[src/rtl/imem_loader_if.sv]
// Loader-side bundle: byte-stream handshake in, instruction-memory write port and status out.
// master = stream source / boot controller, slave = imem_loader.
interface imem_loader_if #(
  parameter int ADDR_W = 8
);
  logic              start;
  logic              byte_valid;
  logic [7:0]        byte_data;
  logic              byte_ready;
  logic              mem_we;
  logic [ADDR_W-1:0] mem_addr;
  logic [31:0]       mem_wdata;
  logic              cpu_rst_n;
  logic              busy;
  logic              done;
  logic              err;

  modport master (
    output start, byte_valid, byte_data,
    input  byte_ready, mem_we, mem_addr, mem_wdata, cpu_rst_n, busy, done, err
  );

  modport slave (
    input  start, byte_valid, byte_data,
    output byte_ready, mem_we, mem_addr, mem_wdata, cpu_rst_n, busy, done, err
  );
endinterface

[src/rtl/imem_loader.sv]
// Framed byte stream -> 32-bit imem writes with XOR check; write one cycle after the 4th byte of a word.
// byte_ready drops during each WRITE cycle (4 bytes / 5 cycles); core held in reset until a clean load.
module imem_loader #(
  parameter int ADDR_W    = 8,
  parameter int MAX_WORDS = 256
) (
  input logic         clk,
  input logic         rst_n,
  imem_loader_if.slave bus
);

  localparam logic [2:0] S_IDLE   = 3'd0;
  localparam logic [2:0] S_LEN_LO = 3'd1;
  localparam logic [2:0] S_LEN_HI = 3'd2;
  localparam logic [2:0] S_DATA   = 3'd3;
  localparam logic [2:0] S_WRITE  = 3'd4;
  localparam logic [2:0] S_CSUM   = 3'd5;
  localparam logic [2:0] S_DONE   = 3'd6;
  localparam logic [2:0] S_ERR    = 3'd7;

  localparam logic [16:0] MAX_N = 17'(MAX_WORDS);

  logic [2:0]  state;
  logic [15:0] len;
  logic [15:0] idx;
  logic [1:0]  bcnt;
  logic [7:0]  acc;
  logic [31:0] word;

  logic        accept;
  logic [15:0] len_n;

  assign accept = bus.byte_valid & bus.byte_ready;
  // Full word count as it will be once the LEN_HI byte lands.
  assign len_n  = {bus.byte_data, len[7:0]};

  always_ff @(posedge clk or negedge rst_n) begin
    if (!rst_n) begin
      state <= S_IDLE;
      len   <= '0;
      idx   <= '0;
      bcnt  <= '0;
      acc   <= '0;
      word  <= '0;
    end else begin
      case (state)
        S_IDLE, S_DONE, S_ERR: begin
          if (bus.start) state <= S_LEN_LO;
        end
        S_LEN_LO: begin
          if (accept) begin
            len[7:0] <= bus.byte_data;
            state    <= S_LEN_HI;
          end
        end
        S_LEN_HI: begin
          if (accept) begin
            len[15:8] <= bus.byte_data;
            idx       <= '0;
            bcnt      <= '0;
            acc       <= '0;
            if (len_n == 16'd0 || {1'b0, len_n} > MAX_N) state <= S_ERR;
            else                                         state <= S_DATA;
          end
        end
        S_DATA: begin
          if (accept) begin
            word[{bcnt, 3'b000} +: 8] <= bus.byte_data;
            acc  <= acc ^ bus.byte_data;
            bcnt <= bcnt + 2'd1;
            if (bcnt == 2'd3) state <= S_WRITE;
          end
        end
        S_WRITE: begin
          if (idx == len - 16'd1) begin
            state <= S_CSUM;
          end else begin
            idx   <= idx + 16'd1;
            state <= S_DATA;
          end
        end
        S_CSUM: begin
          if (accept) state <= (bus.byte_data == acc) ? S_DONE : S_ERR;
        end
        default: state <= S_IDLE;
      endcase
    end
  end

  // Every output is a decode of registered state/data, never of the inputs.
  assign bus.byte_ready = (state == S_LEN_LO) || (state == S_LEN_HI) ||
                          (state == S_DATA)   || (state == S_CSUM);
  assign bus.busy       = bus.byte_ready || (state == S_WRITE);
  assign bus.mem_we     = (state == S_WRITE);
  assign bus.mem_addr   = idx[ADDR_W-1:0];
  assign bus.mem_wdata  = word;
  assign bus.cpu_rst_n  = (state == S_DONE);
  assign bus.done       = (state == S_DONE);
  assign bus.err        = (state == S_ERR);

endmodule
[src/flat_wrapper.sv]
// flat-port wrapper written by rule: the top's interface ports become plain ports
module imem_loader_flat 
#(
  parameter int ADDR_W    = 8,
  parameter int MAX_WORDS = 256
)
  (clk, rst_n, bus_start, bus_byte_valid, bus_byte_data, bus_byte_ready, bus_mem_we, bus_mem_addr, bus_mem_wdata, bus_cpu_rst_n, bus_busy, bus_done, bus_err);
  imem_loader_if #(.ADDR_W(ADDR_W)) bus_i ();
  input logic clk;
  input logic rst_n;
  input wire logic [$bits(bus_i.start)-1:0] bus_start;
  input wire logic [$bits(bus_i.byte_valid)-1:0] bus_byte_valid;
  input wire logic [$bits(bus_i.byte_data)-1:0] bus_byte_data;
  output wire logic [$bits(bus_i.byte_ready)-1:0] bus_byte_ready;
  output wire logic [$bits(bus_i.mem_we)-1:0] bus_mem_we;
  output wire logic [$bits(bus_i.mem_addr)-1:0] bus_mem_addr;
  output wire logic [$bits(bus_i.mem_wdata)-1:0] bus_mem_wdata;
  output wire logic [$bits(bus_i.cpu_rst_n)-1:0] bus_cpu_rst_n;
  output wire logic [$bits(bus_i.busy)-1:0] bus_busy;
  output wire logic [$bits(bus_i.done)-1:0] bus_done;
  output wire logic [$bits(bus_i.err)-1:0] bus_err;
  assign bus_i.start = bus_start;
  assign bus_i.byte_valid = bus_byte_valid;
  assign bus_i.byte_data = bus_byte_data;
  assign bus_byte_ready = bus_i.byte_ready;
  assign bus_mem_we = bus_i.mem_we;
  assign bus_mem_addr = bus_i.mem_addr;
  assign bus_mem_wdata = bus_i.mem_wdata;
  assign bus_cpu_rst_n = bus_i.cpu_rst_n;
  assign bus_busy = bus_i.busy;
  assign bus_done = bus_i.done;
  assign bus_err = bus_i.err;
  imem_loader #(.ADDR_W(ADDR_W), .MAX_WORDS(MAX_WORDS)) u_core (.clk(clk), .rst_n(rst_n), .bus(bus_i));
endmodule
[config.mk]
export PLATFORM = asap7
export DESIGN_NAME = imem_loader_flat
export DESIGN_NICKNAME = d
export VERILOG_FILES = /design/src/rtl/imem_loader_if.sv /design/src/rtl/imem_loader.sv /design/src/flat_wrapper.sv
export SDC_FILE = /design/constraint.sdc
export NUM_CORES = 1
export LEC_CHECK = 0
export BUFFER_PORTS_ARGS = -buffer_cell BUFx2_ASAP7_75t_R
export CAP_MARGIN = 20
export CORE_ASPECT_RATIO = 1.4
export CORE_UTILIZATION = 47
export CORNER = TC
export CTS_CLUSTER_SIZE = 10
export DETAILED_ROUTE_END_ITERATION = 8
export GPL_ROUTABILITY_DRIVEN = 0
export PLACE_DENSITY = 0.68
export SLEW_MARGIN = 0
export SYNTH_ARGS = -nofsm -noshare
export SYNTH_HDL_FRONTEND = slang
export SYNTH_SLANG_ARGS = --single-unit
[constraint.sdc]
# times in ps, capacitances in fF
create_clock -name clk -period 479 [get_ports clk]
set_input_delay 95.8 -clock clk [delete_from_list [all_inputs] [get_ports clk]]
set_output_delay 95.8 -clock clk [all_outputs]
set_load 0.5 [all_outputs]
======== Word-level counts from Yosys, hierarchy flattened ========
Index checks and enable logic that the tools add are counted.
storage, ports and cells
  input bits .............................. 12
  word-level logic and storage cells ...... 69
  register bits ........................... 77
operators by class
  $lt $le $gt $ge ......................... 1
  reduce and logical (&&, ||, !) cells .... 16
  eq/ne operators ......................... 17
  add/sub/neg operators ................... 4
  multiplexer cells ....................... 20
  bitwise operators ....................... 2
  shift operators ......................... 2
operator list
  cell                                                    number
  bitwise mux 32 bit                                      1
  two-way mux 16 bit                                      2
  case mux 16 bit (2 select lines)                        1
  variable shift 8 x 7 -> 32 bit (first input constant)   1
  indexed part select 8 x 7 -> 32 bit                     1
  two-way mux 3 bit                                       8
  case mux 3 bit (6 select lines)                         1
  adder 16 x 1 -> 16 bit (second input constant)          1
  equality test 16 bit                                    1
  > comparator 16 x 9 -> 1 bit (second input constant)    1
  logical NOT 16 bit                                      1
  two-way mux 8 bit                                       2
  case mux 8 bit (2 select lines)                         1
  subtractor 16 x 1 -> 16 bit (second input constant)     1
  equality test 3 bit (second input constant)             4
  inequality test 2 x 1 -> 1 bit (second input constant)  5
  equality test 8 bit                                     1
  XOR 8 bit                                               1
  negation 5 -> 7 bit                                     1
  equality test 3 x 2 -> 1 bit (second input constant)    2
  AND reduction 2 bit                                     3
  AND reduction 3 bit                                     2
  AND reduction 6 bit                                     1
  logical OR 1 bit                                        5
  11 further kinds                                        14

======== Logic depth before layout (Yosys ltp) ========
Gate-level depths: netlist (run 1).
  depth in word-level cells ............... 7
  mapped depth ............................ 10
  mapped depth without buffers ............ 8

======== Worst setup path before layout (run 1) ========
Ideal clock, no wire load.
  kind .................................... flip-flop to flip-flop
  start ................................... register u_core.len[2]
  end ..................................... register u_core.idx[13]
  arrival time ............................ 377.1 ps
  stages on the path, launching flop included .. 9
  buffers on the path ..................... 1
  path slack .............................. 83.1 ps
  library setup time ...................... 18.8 ps
  cells stage by stage .................... DFFASRHQNx1 AND5x2 AND4x2 OA21x2 AND5x1 AND5x1 AO21x1 BUFx3 OA21x2
on the way
  word-level cells in the longest chain between the ends .. 4
ends and longest elaborated chain
  element                                 RTL line           text
  start, declared                         imem_loader.sv:24  logic [15:0] len;
  start signal, assigned                  imem_loader.sv:52  len[7:0] <= bus.byte_data;
  subtractor 16 x 1 -> 16 bit             imem_loader.sv:75  if (idx == len - 16'd1) begin
  equality test 16 bit                    imem_loader.sv:75
  inequality test 2 bit (no source line)  --
  AND reduction 3 bit (no source line)    --
  end signal, assigned                    imem_loader.sv:78  idx <= idx + 16'd1;
  end, declared                           imem_loader.sv:25  logic [15:0] idx;
No other way between the ends.
A chain may end at the register's enable or synchronous reset.

======== Worst setup path after layout (run 1) ========
  start ................................... register u_core.state[0]
  end ..................................... output bus_mem_we
on the way
  word-level cells in the longest chain between the ends .. 1
ends and longest elaborated chain
  element                 RTL line            text
  start, declared         imem_loader.sv:23   logic [2:0] state;
  start signal, assigned  imem_loader.sv:83   if (accept) state <= (bus.byte_data == acc) ? S_DONE : S_ERR;
  equality test 3 bit     imem_loader.sv:94   assign bus.mem_we = (state == S_WRITE);
  end, declared           flat_wrapper.sv:15  output wire logic [$bits(bus_i.mem_we)-1:0] bus_mem_we;
No other way between the ends.

==> key figures, run 1 <==
Status
  • Outcome: completed

Power
  • P per Cell Area: 12,300 mW/mm^2
  • Leak: 51.6 nW
  • Max IR drop VDD: 2.86 mV

Synth
  • Syn Inst Count: 501
  • Adder-cell area share of the yosys netlist: 0%
  • Syn. warnings: 1
  • Simple-gate share of the synthesized area: 22.4%
  • Primary FF master, synth: DFFASRHQNx1
  • Synthesized area per cell: 0.135 sq um
  • Synth top area share: 43.1%
  • Seq/Total Area, Yosys: 43.1%
  • Yosys reg bits: 77
  • XOR/XNOR Fraction of Synth Area: 4.97%
  • Compound-Gate Fraction of Synth Area: 21.1%
  • Synth area leaders: DFFASRHQNx1 43%, AO21x1 8.6%, NOR2x1 6.8%
  • Cell Area, Synth: 67.8 sq um
  • Top cells by count, synth: 77 x DFFASRHQNx1, 67 x AO21x1, 64 x INVx1
  • Asr flop ratio synth: 100%
  • Cell variety after synth: 33
  • Combinational family with the most area after synthesis: simple AND/OR/NAND/NOR gates
  • Post-synth top area cell: DFFASRHQNx1
  • Top-count cell post-synth: DFFASRHQNx1

Worst setup path
  • Worst EP arrival: 346 ps
  • Worst Setup End Kind: output port
  • WS Path Type: reg2out
  • Startpoint class of the critical path: flip-flop
  • CP max FO: 22
  • Req. time, crit path: 383 ps

Route
  • Drt initial violations: 93
  • Post-DR wirelength/cell: 1.86 um
  • Drt drc: 0
  • Detailed-route via count: 4,880
  • ANT nets after route: 0
  • DRT M2 WL: 487 um
  • Vias/cell: 6.75
  • Drt first pass iters: 2
  • Total Routed Length: 1350 um
  • DR WL M3: 713 um
  • M4 routed WL: 102 um

Place
  • DP Area: 76.2 sq um
  • Post-DP HPWL: 972 um
  • Port Buffers: 57

STA
  • Post-route setup TNS: 0 ps
  • Final Setup Violations: 0
  • Min cycle time layout: 441 ps
  • Slew HR: 38.1%
  • Worst slew pin tran: 198 ps
  • Count of final max-slew check failures: 0
  • Fmax: 2.27 GHz
  • RSZ-0062 raised after global routing: false
  • Fin crit share: 92.1%
  • Clock Skew: 4.46 ps
  • Final Hold Fails: 0

Cells and area
  • Design Area, Final: 78.2 sq um
  • Final Util: 55.1%
  • NumNets Final: 626
  • Sequential Area: 29.2 sq um
  • Layout Area Growth over Synthesis: 15.3%
  • Fill count: 792
  • Antenna diodes: 0
  • Ratio of cells with drive above 1 in the final layout: 27.0%
  • Area of the multi-input gates: 32.8 sq um

Clocking
  • Hold_buf cts: 0
  • Clk root buf: BUFx4
  • Worst-Skew Late Latency: 65 ps
  • H-tree levels: 3
  • Clock-pin slew on the worst setup and hold paths: 28 ps
  • Post-CTS Resized: 0
  • Longest Clk Path Bufs: 2
  • Setup bufs post-CTS: 0
  • TritonCTS clock tree: done
  • TritonCTS Buffers: 9
  • Clk sinks: 77

Floorplanning
  • Initial Utilization: 47.8%
  • Full die area: 197 sq um
  • Area of the core: 142 sq um
  • Die Y: 16.2 um
  • Top Ports: 58
  • Die width: 12.2 um
  • Std cell rows: 52

Global route
  • GR Overflow Total: 0
  • Largest net degree at the start of global routing: 78
  • Vias in the first global route: 4,467
  • Total GRT Usage: 8.46%
  • First-pass GRT wire length: 2180 um

Worst hold path
  • Hold WC Path Type: in2async

Run
  • Max-Cap Viols: 0
## critical path, stage by stage, from the launching register on
cell,delay (ps)
DFFASRHQNx1,58
BUFx3,36
INVx1,39
OR3x1,54
INVx1,21
BUFx3,38
BUFx2,28
## sequential cells by signal, summed over array words and instances, names as in the netlist
register              flops
u_core.bus.mem_wdata     32
u_core.idx               16
u_core.len               16
u_core.bcnt               2
u_core.acc                8
u_core.state              3
## cell type report
class,count,area share [%]
Tie cell,77,4.31
Inverter,64,3.58
Clock buffer,9,1.17
Timing Repair Buffer,65,6.28
Tap cell,104,3.88
Sequential cell,77,37.3
Multi-Input combinational cell,320,42.0
Clock inverter,7,1.42
## layout by cell type (no fill, tap or decap), types with 2 or more instances in the layout
cell / instances
BUFx2: 57
NAND2x1: 14
OAI21x1: 7
OR3x1: 14
AOI21x1: 5
BUFx3: 7
CKINVDCx5p33: 2
XNOR2x2: 10
XOR2x2: 11
AND4x1: 10
OR5x1: 3
AO21x1: 67
OA22x2: 2
AND3x1: 23
BUFx4: 9
OA21x2: 27
AND5x1: 9
AOI22x1: 2
AO32x1: 3
INVx1: 64
DFFASRHQNx1: 77
NOR3x1: 2
NOR2x1: 53
OAI22x1: 8
AND2x2: 13
OA211x2: 10
INVx4: 2
TIEHIx1: 77
OR4x1: 6
NAND3x1: 2
AO221x1: 5
OR2x2: 10
## per-layer routing
layer  GRT usage, %  vias to the layer above  part of all wire (%)
M1                -                     1842                     -
M2             18.4                     2740                    36
M3             18.1                      255                    53
M4             2.32                       43                   7.6
M5             2.33                        0                   3.0
M6                0                        0                     0
M7                0                        -                     0
## final timing paths
| kind | cells past startpoint | start | slack [ps] | to |
|---|---|---|---|---|
| max reg2reg | 8 | u_core.len[0]$_DFFE_PN0P_ | 42 | u_core.idx[8]$_DFFE_PN0P_ |
| min reg2reg | 1 | u_core.acc[4]$_DFFE_PN0P_ | 61 | u_core.acc[4]$_DFFE_PN0P_ |
| min in group clk | 1 | u_core.acc[4]$_DFFE_PN0P_ | 61 | u_core.acc[4]$_DFFE_PN0P_ |
| max in group asynchronous | 2 | rst_n | 368 | u_core.bus.mem_wdata[5]$_DFFE_PN0P_ |
| max | 6 | u_core.state[0]$_DFFE_PN0P_ | 38 | bus_mem_we |
| min | 2 | rst_n | 46 | u_core.idx[13]$_DFFE_PN0P_ |
## through the flow
step | power, mW | cells | worst slack, ps | hold WS, ps
final | 0.965 | 723 | 37.7 | 46.0
after global routing | 1.00 | 723 | 21.6 | 47.2
after CTS | 0.969 | 723 | 37.9 | 52.1
after detailed placement | 0.848 | 707 | 47.2 | 62.7
after global placement | 0.842 | 707 | 55.7 | 61.8
after floorplan | 0.752 | 577 | 83.1 | 60.3
## cells by family after synthesis
kind of cell | count (synthesis)
flip-flops | 77
AND/OR/NAND/NOR | 161
other | 1
XOR/XNOR | 21
buffers and inverters | 103
AO/OA/AOI/OAI | 138
## report_power, final
part	switching (mW)	internal, mW
Sequential	0.0788	0.291
Combinational	0.220	0.254
Clock	0.0793	0.0427
Total	0.378	0.587
Note: power is estimated with default switching activity, not from simulation.
==> run 2: changes to the inputs <==
==> constraint.sdc (replaced) <==
# times in ps, capacitances in fF
create_clock -name clk -period 479 [get_ports clk]
set_input_delay 47.9 -clock clk [delete_from_list [all_inputs] [get_ports clk]]
set_output_delay 47.9 -clock clk [all_outputs]
set_load 0.5 [all_outputs]
==> run 2 against run 1 <==
Against the previous run:
- combinational power rose by 1%
- clock-buffer cell count up 1
- clock power rose by 7%
- critical endpoint is now u_core.idx[6]$_DFFE_PN0P_
- critical path type is now reg2reg
- utilization increased by 0.051 points
==> key figures, run 2 (same netlist as run 1, synthesis figures left out) <==
Worst setup path
  • CP max FO: 14
  • Crit. Startpoint: u_core.len[0]$_DFFE_PN0P_
  • Worst EP arrival: 498 ps
  • WS Path Type: reg2reg
  • Startpoint class of the critical path: flip-flop
  • Req. time, crit path: 539 ps
  • Reg-to-reg startpoint: u_core.len[0]$_DFFE_PN0P_
  • Worst Setup End Kind: flip-flop

Floorplanning
  • Std cell rows: 52
  • Top Ports: 58
  • Area of the core: 142 sq um
  • Full die area: 197 sq um
  • Initial Utilization: 47.8%
  • Die width: 12.2 um
  • Die Y: 16.2 um

Clocking
  • Clk sinks: 77
  • Longest Clk Path Bufs: 2
  • Clock-pin slew on the worst setup and hold paths: 29 ps
  • TritonCTS Buffers: 9
  • Hold_buf cts: 1
  • Worst-Skew Late Latency: 66 ps
  • TritonCTS clock tree: done
  • Clk root buf: BUFx4
  • H-tree levels: 3
  • Setup bufs post-CTS: 0
  • Post-CTS Resized: 0

Power
  • Switching power: 0.379 mW
  • Logic gate share of total power: 49.0%
  • Clk network pwr share: 13.4%
  • Switching Fraction: 38.8%
  • Flop pwr share: 37.6%
  • P per Cell Area: 12,500 mW/mm^2
  • Leak: 52.0 nW
  • Max IR drop VDD: 2.83 mV
  • Pint: 0.598 mW

Route
  • Total Routed Length: 1340 um
  • Drt drc: 0
  • Post-DR wirelength/cell: 1.84 um
  • Vias/cell: 6.67
  • Detailed-route via count: 4,837
  • ANT nets after route: 0
  • Drt initial violations: 142
  • Drt first pass iters: 3

STA
  • Fin crit share: 91.6%
  • Slew HR: 35.4%
  • Post-route setup TNS: 0 ps
  • Min cycle time layout: 439 ps
  • RSZ-0062 raised after global routing: false
  • Clock Skew: 4.97 ps
  • Final Hold Fails: 0
  • Fmax: 2.28 GHz
  • Setup ws final: 40.2 ps
  • Worst slew pin tran: 207 ps
  • Final Setup Violations: 0
  • Count of final max-slew check failures: 0

Cells and area
  • Final Util: 55.2%
  • Area of the multi-input gates: 32.8 sq um
  • Layout Area Growth over Synthesis: 15.4%
  • Antenna diodes: 0
  • Ratio of cells with drive above 1 in the final layout: 27.2%
  • Sequential Area: 29.2 sq um
  • Design Area, Final: 78.3 sq um
  • Largest register FFs: 32
  • Cell Count, Final, Fillers Out: 725
  • Commonest cells after routing, fill and taps aside: 77 x DFFASRHQNx1, 77 x TIEHIx1, 67 x AO21x1
  • Fill count: 759
  • NumNets Final: 628

Global route
  • First-pass GRT wire length: 2150 um
  • Total GRT Usage: 8.36%
  • GR Overflow Total: 0
  • Vias in the first global route: 4,489
  • Top Usage Layer GRT: M2
  • Grt M4 use: 1.96%
  • GRT M2 Usage: 18.7%
  • GR Util M3: 17.3%
  • Largest net degree at the start of global routing: 62

Place
  • Dpl cells: 708
  • Place WS: 48.4 ps
  • Post-DP HPWL: 976 um
  • Port Buffers: 57
  • DP Area: 76.2 sq um

Worst hold path
  • Hold WC Path Type: in2async

Status
  • Outcome: completed

Run
  • Max-Cap Viols: 0
run 2: cell types whose count changed in the layout (fill, tap and decap cells not counted), sizes merged:
cell     before  now
BUF          74   77
CKINVDC       2    1
run 2: critical path, cell delays in order, from the launching register on:
cell and delay, ps:
DFFASRHQNx1 88, AND5x2 37, BUFx3 31, AND4x1 30, AO32x1 33, OR5x1 44
OR5x1 79, OA211x2 60, AO21x2 26
run 2: power groups by stage:
stage	sequential [mW]	combinational (mW)	clock (mW)
floorplan	0.364	0.387	0
global placement	0.371	0.472	0
detailed placement	0.372	0.478	0
CTS	0.367	0.480	0.132
global route	0.373	0.503	0.139
finish	0.367	0.479	0.131
run 2: path summary, 6_finish.rpt:
path | cells after the start | slack (ps) | end
max in group asynchronous | 3 | 338 | u_core.bus.mem_wdata[11]$_DFFE_PN0P_
hold / removal | 2 | 3 | u_core.state[1]$_DFFE_PN0P_
setup / recovery | 8 | 40 | u_core.idx[6]$_DFFE_PN0P_
setup reg to reg | 8 | 40 | u_core.idx[6]$_DFFE_PN0P_
min in group clk | 2 | 17 | u_core.bus.mem_wdata[3]$_DFFE_PN0P_
hold reg to reg | 1 | 62 | u_core.acc[6]$_DFFE_PN0P_
run 2: final cells by class:
cell class / instances / share of cell area [%]
tie cells: 77 / 4.30
clock inverters: 6 / 1.12
well taps: 104 / 3.88
flip-flops and latches: 77 / 37.3
inverters: 64 / 3.58
multi-input cells: 320 / 42.0
clock buffers: 10 / 1.43
repair buffers: 67 / 6.41
run 2: per-layer routing:
layer | routed length [um] | vias to the layer above
M7 | 0 | -
M6 | 0 | 0
M5 | 41 | 0
M4 | 105 | 41
M3 | 683 | 253
M2 | 504 | 2697
M1 | - | 1846
run 2: through the flow:
step,hold slack [ps],power (mW)
global route,1.63,1.01
global placement,61.8,0.843
CTS,2.43,0.979
finish,2.59,0.977
floorplan,26.7,0.752
detailed placement,61.4,0.850
==> run 3: changes to the inputs <==
--- a/config.mk
+++ b/config.mk
@@ -5,15 +5,15 @@
 export SDC_FILE = /design/constraint.sdc
 export NUM_CORES = 1
 export LEC_CHECK = 0
-export BUFFER_PORTS_ARGS = -buffer_cell BUFx2_ASAP7_75t_R
+export BUFFER_PORTS_ARGS = -buffer_cell BUFx4_ASAP7_75t_R
 export CAP_MARGIN = 20
 export CORE_ASPECT_RATIO = 1.4
-export CORE_UTILIZATION = 47
+export CORE_UTILIZATION = 59
 export CORNER = TC
 export CTS_CLUSTER_SIZE = 10
 export DETAILED_ROUTE_END_ITERATION = 8
 export GPL_ROUTABILITY_DRIVEN = 0
-export PLACE_DENSITY = 0.68
+export PLACE_DENSITY = 0.85
 export SLEW_MARGIN = 0
 export SYNTH_ARGS = -nofsm -noshare
 export SYNTH_HDL_FRONTEND = slang
==> run 3 against run 2 <==
Against the previous run:
- critical path depth is the same
- clock power shrank 8%
- fmax is essentially flat
- via count grew 0.66%
- utilization grew 15 points
- non-clock buffer count shrank 5
- final area grew 0.69%
- worst hold slack gained 2.4 ps
- largest power group unchanged
==> key figures, run 3 (same netlist as run 1, synthesis figures left out) <==
Clocking
  • TritonCTS clock tree: done
  • Setup bufs post-CTS: 0
  • Clk sinks: 77
  • Clk root buf: BUFx4
  • H-tree levels: 3
  • Clock-pin slew on the worst setup and hold paths: 25 ps
  • Longest Clk Path Bufs: 2
  • Post-CTS Resized: 0
  • Hold_buf cts: 0
  • Worst-Skew Late Latency: 64 ps
  • TritonCTS Buffers: 9

Route
  • Drt first pass iters: 4
  • ANT nets after route: 0
  • Detailed-route via count: 4,869
  • Total Routed Length: 1320 um
  • Post-DR wirelength/cell: 1.86 um
  • Drt drc: 0
  • M4 routed WL: 114 um
  • Vias/cell: 6.88
  • Drt initial violations: 142
  • DRT M2 WL: 434 um
  • DR WL M3: 723 um

Cells and area
  • Antenna diodes: 0
  • Layout Area Growth over Synthesis: 16.2%
  • Cell Count, Final, Fillers Out: 708
  • Largest register FFs: 32
  • NumNets Final: 623
  • Commonest cells after routing, fill and taps aside: 77 x DFFASRHQNx1, 77 x TIEHIx1, 67 x AO21x1
  • Area of the multi-input gates: 32.8 sq um
  • Fill count: 590
  • Ratio of cells with drive above 1 in the final layout: 26.6%
  • Sequential Area: 29.2 sq um

Worst setup path
  • Most frequent cell on the critical path: OR5x1
  • Worst r2r path cells: 8
  • Worst reg-to-reg setup slack: 40 ps
  • CP Cell Sequence: AND5x2 -> BUFx3 -> AND4x1 -> AO32x1 -> OR5x1 -> OR5x1 -> OA211x2 -> AO21x2
  • Worst Setup End Kind: flip-flop
  • Startpoint class of the critical path: flip-flop
  • Req. time, crit path: 539 ps
  • CP peak stage delay: 88 ps
  • Critical-path top delay cell: DFFASRHQNx1
  • Reg-to-reg startpoint: u_core.len[1]$_DFFE_PN0P_
  • CP max FO: 14
  • FF-to-FF End: u_core.idx[6]$_DFFE_PN0P_
  • WS Path Type: reg2reg
  • Worst EP arrival: 498 ps

Floorplanning
  • Area of the core: 112 sq um
  • Std cell rows: 46
  • Die width: 11.1 um
  • Top Ports: 58
  • Full die area: 162 sq um
  • Die Y: 14.7 um
  • Initial Utilization: 60.5%

Worst hold path
  • Hold WC Path Type: in2async

Global route
  • First-pass GRT wire length: 2140 um
  • GR Overflow Total: 0
  • Largest net degree at the start of global routing: 78
  • Total GRT Usage: 10.2%
  • Vias in the first global route: 4,636

STA
  • Fin crit share: 91.6%
  • Final hold slack: 4.97 ps
  • Fmax: 2.28 GHz
  • RSZ-0062 raised after global routing: false
  • Count of final max-slew check failures: 0
  • Worst slew pin tran: 229 ps
  • Final Setup Violations: 0
  • Post-route setup TNS: 0 ps
  • Clock Skew: 3.78 ps
  • Min cycle time layout: 439 ps
  • Slew HR: 28.5%
  • Final Hold Fails: 0
  • Setup ws final: 40.2 ps

Place
  • Place WS: 46.8 ps
  • Post-DP HPWL: 976 um
  • Port Buffers: 57
  • Dpl cells: 692

Status
  • Outcome: completed

Power
  • Max IR drop VDD: 2.79 mV
  • Leak: 54.8 nW
  • P per Cell Area: 12,600 mW/mm^2

Run
  • Max-Cap Viols: 0
## run 3: layer usage
| layer | vias to the layer above | global-route usage, % | part of all wire, % |
|---|---|---|---|
| M7 | - | 0 | 0 |
| M1 | 1836 | - | - |
| M3 | 284 | 22.5 | 55 |
| M4 | 42 | 2.93 | 8.7 |
| M5 | 0 | 2.95 | 3.4 |
| M6 | 0 | 0 | 0 |
| M2 | 2707 | 20.9 | 33 |
## run 3: cell type report
class                   count  share of cell area, %
multi-input cells         320                   41.7
flip-flops and latches     77                   37.0
repair buffers             62                   7.94
tie cells                  77                   4.27
inverters                  64                   3.55
well taps                  92                   3.40
clock buffers              12                   1.61
clock inverters             4                  0.481
## run 3: power breakdown
group | switching [mW] | internal, mW
logic | 0.217 | 0.283
clock network | 0.0696 | 0.0512
registers | 0.0841 | 0.291
## run 3: worst max-delay path by stage
stage,from,endpoint,slack (ps),cells after the start
2_1_floorplan,u_core.len[2]$_DFFE_PN0P_,u_core.idx[13]$_DFFE_PN0P_,83,8
3_3_place_gp,u_core.len[1]$_DFFE_PN0P_,u_core.idx[10]$_DFFE_PN0P_,55,8
6_report,u_core.len[1]$_DFFE_PN0P_,u_core.idx[6]$_DFFE_PN0P_,40,8
3_5_place_dp,u_core.len[1]$_DFFE_PN0P_,u_core.idx[1]$_DFFE_PN0P_,47,8
4_1_cts,u_core.len[1]$_DFFE_PN0P_,u_core.idx[6]$_DFFE_PN0P_,45,8
5_1_grt,u_core.len[1]$_DFFE_PN0P_,u_core.idx[8]$_DFFE_PN0P_,30,8
## run 3: worst max-delay path: cells and delay by family, from the launching register on
family,cells,cell delay (ps)
buffers and inverters,1,32
flip-flops,1,88
AND/OR/NAND/NOR,4,194
AO/OA/AOI/OAI,3,117
## run 3: through the flow
stage / area, sq um / util (%) / power, mW
floorplan: 71.1 / - / 0.752
global placement: 77.1 / 68.9 / 0.865
detailed placement: 77.1 / 68.9 / 0.876
CTS: 78.8 / 70.3 / 0.995
global route: 78.8 / 70.3 / 1.03
finish: 78.8 / 70.3 / 0.995
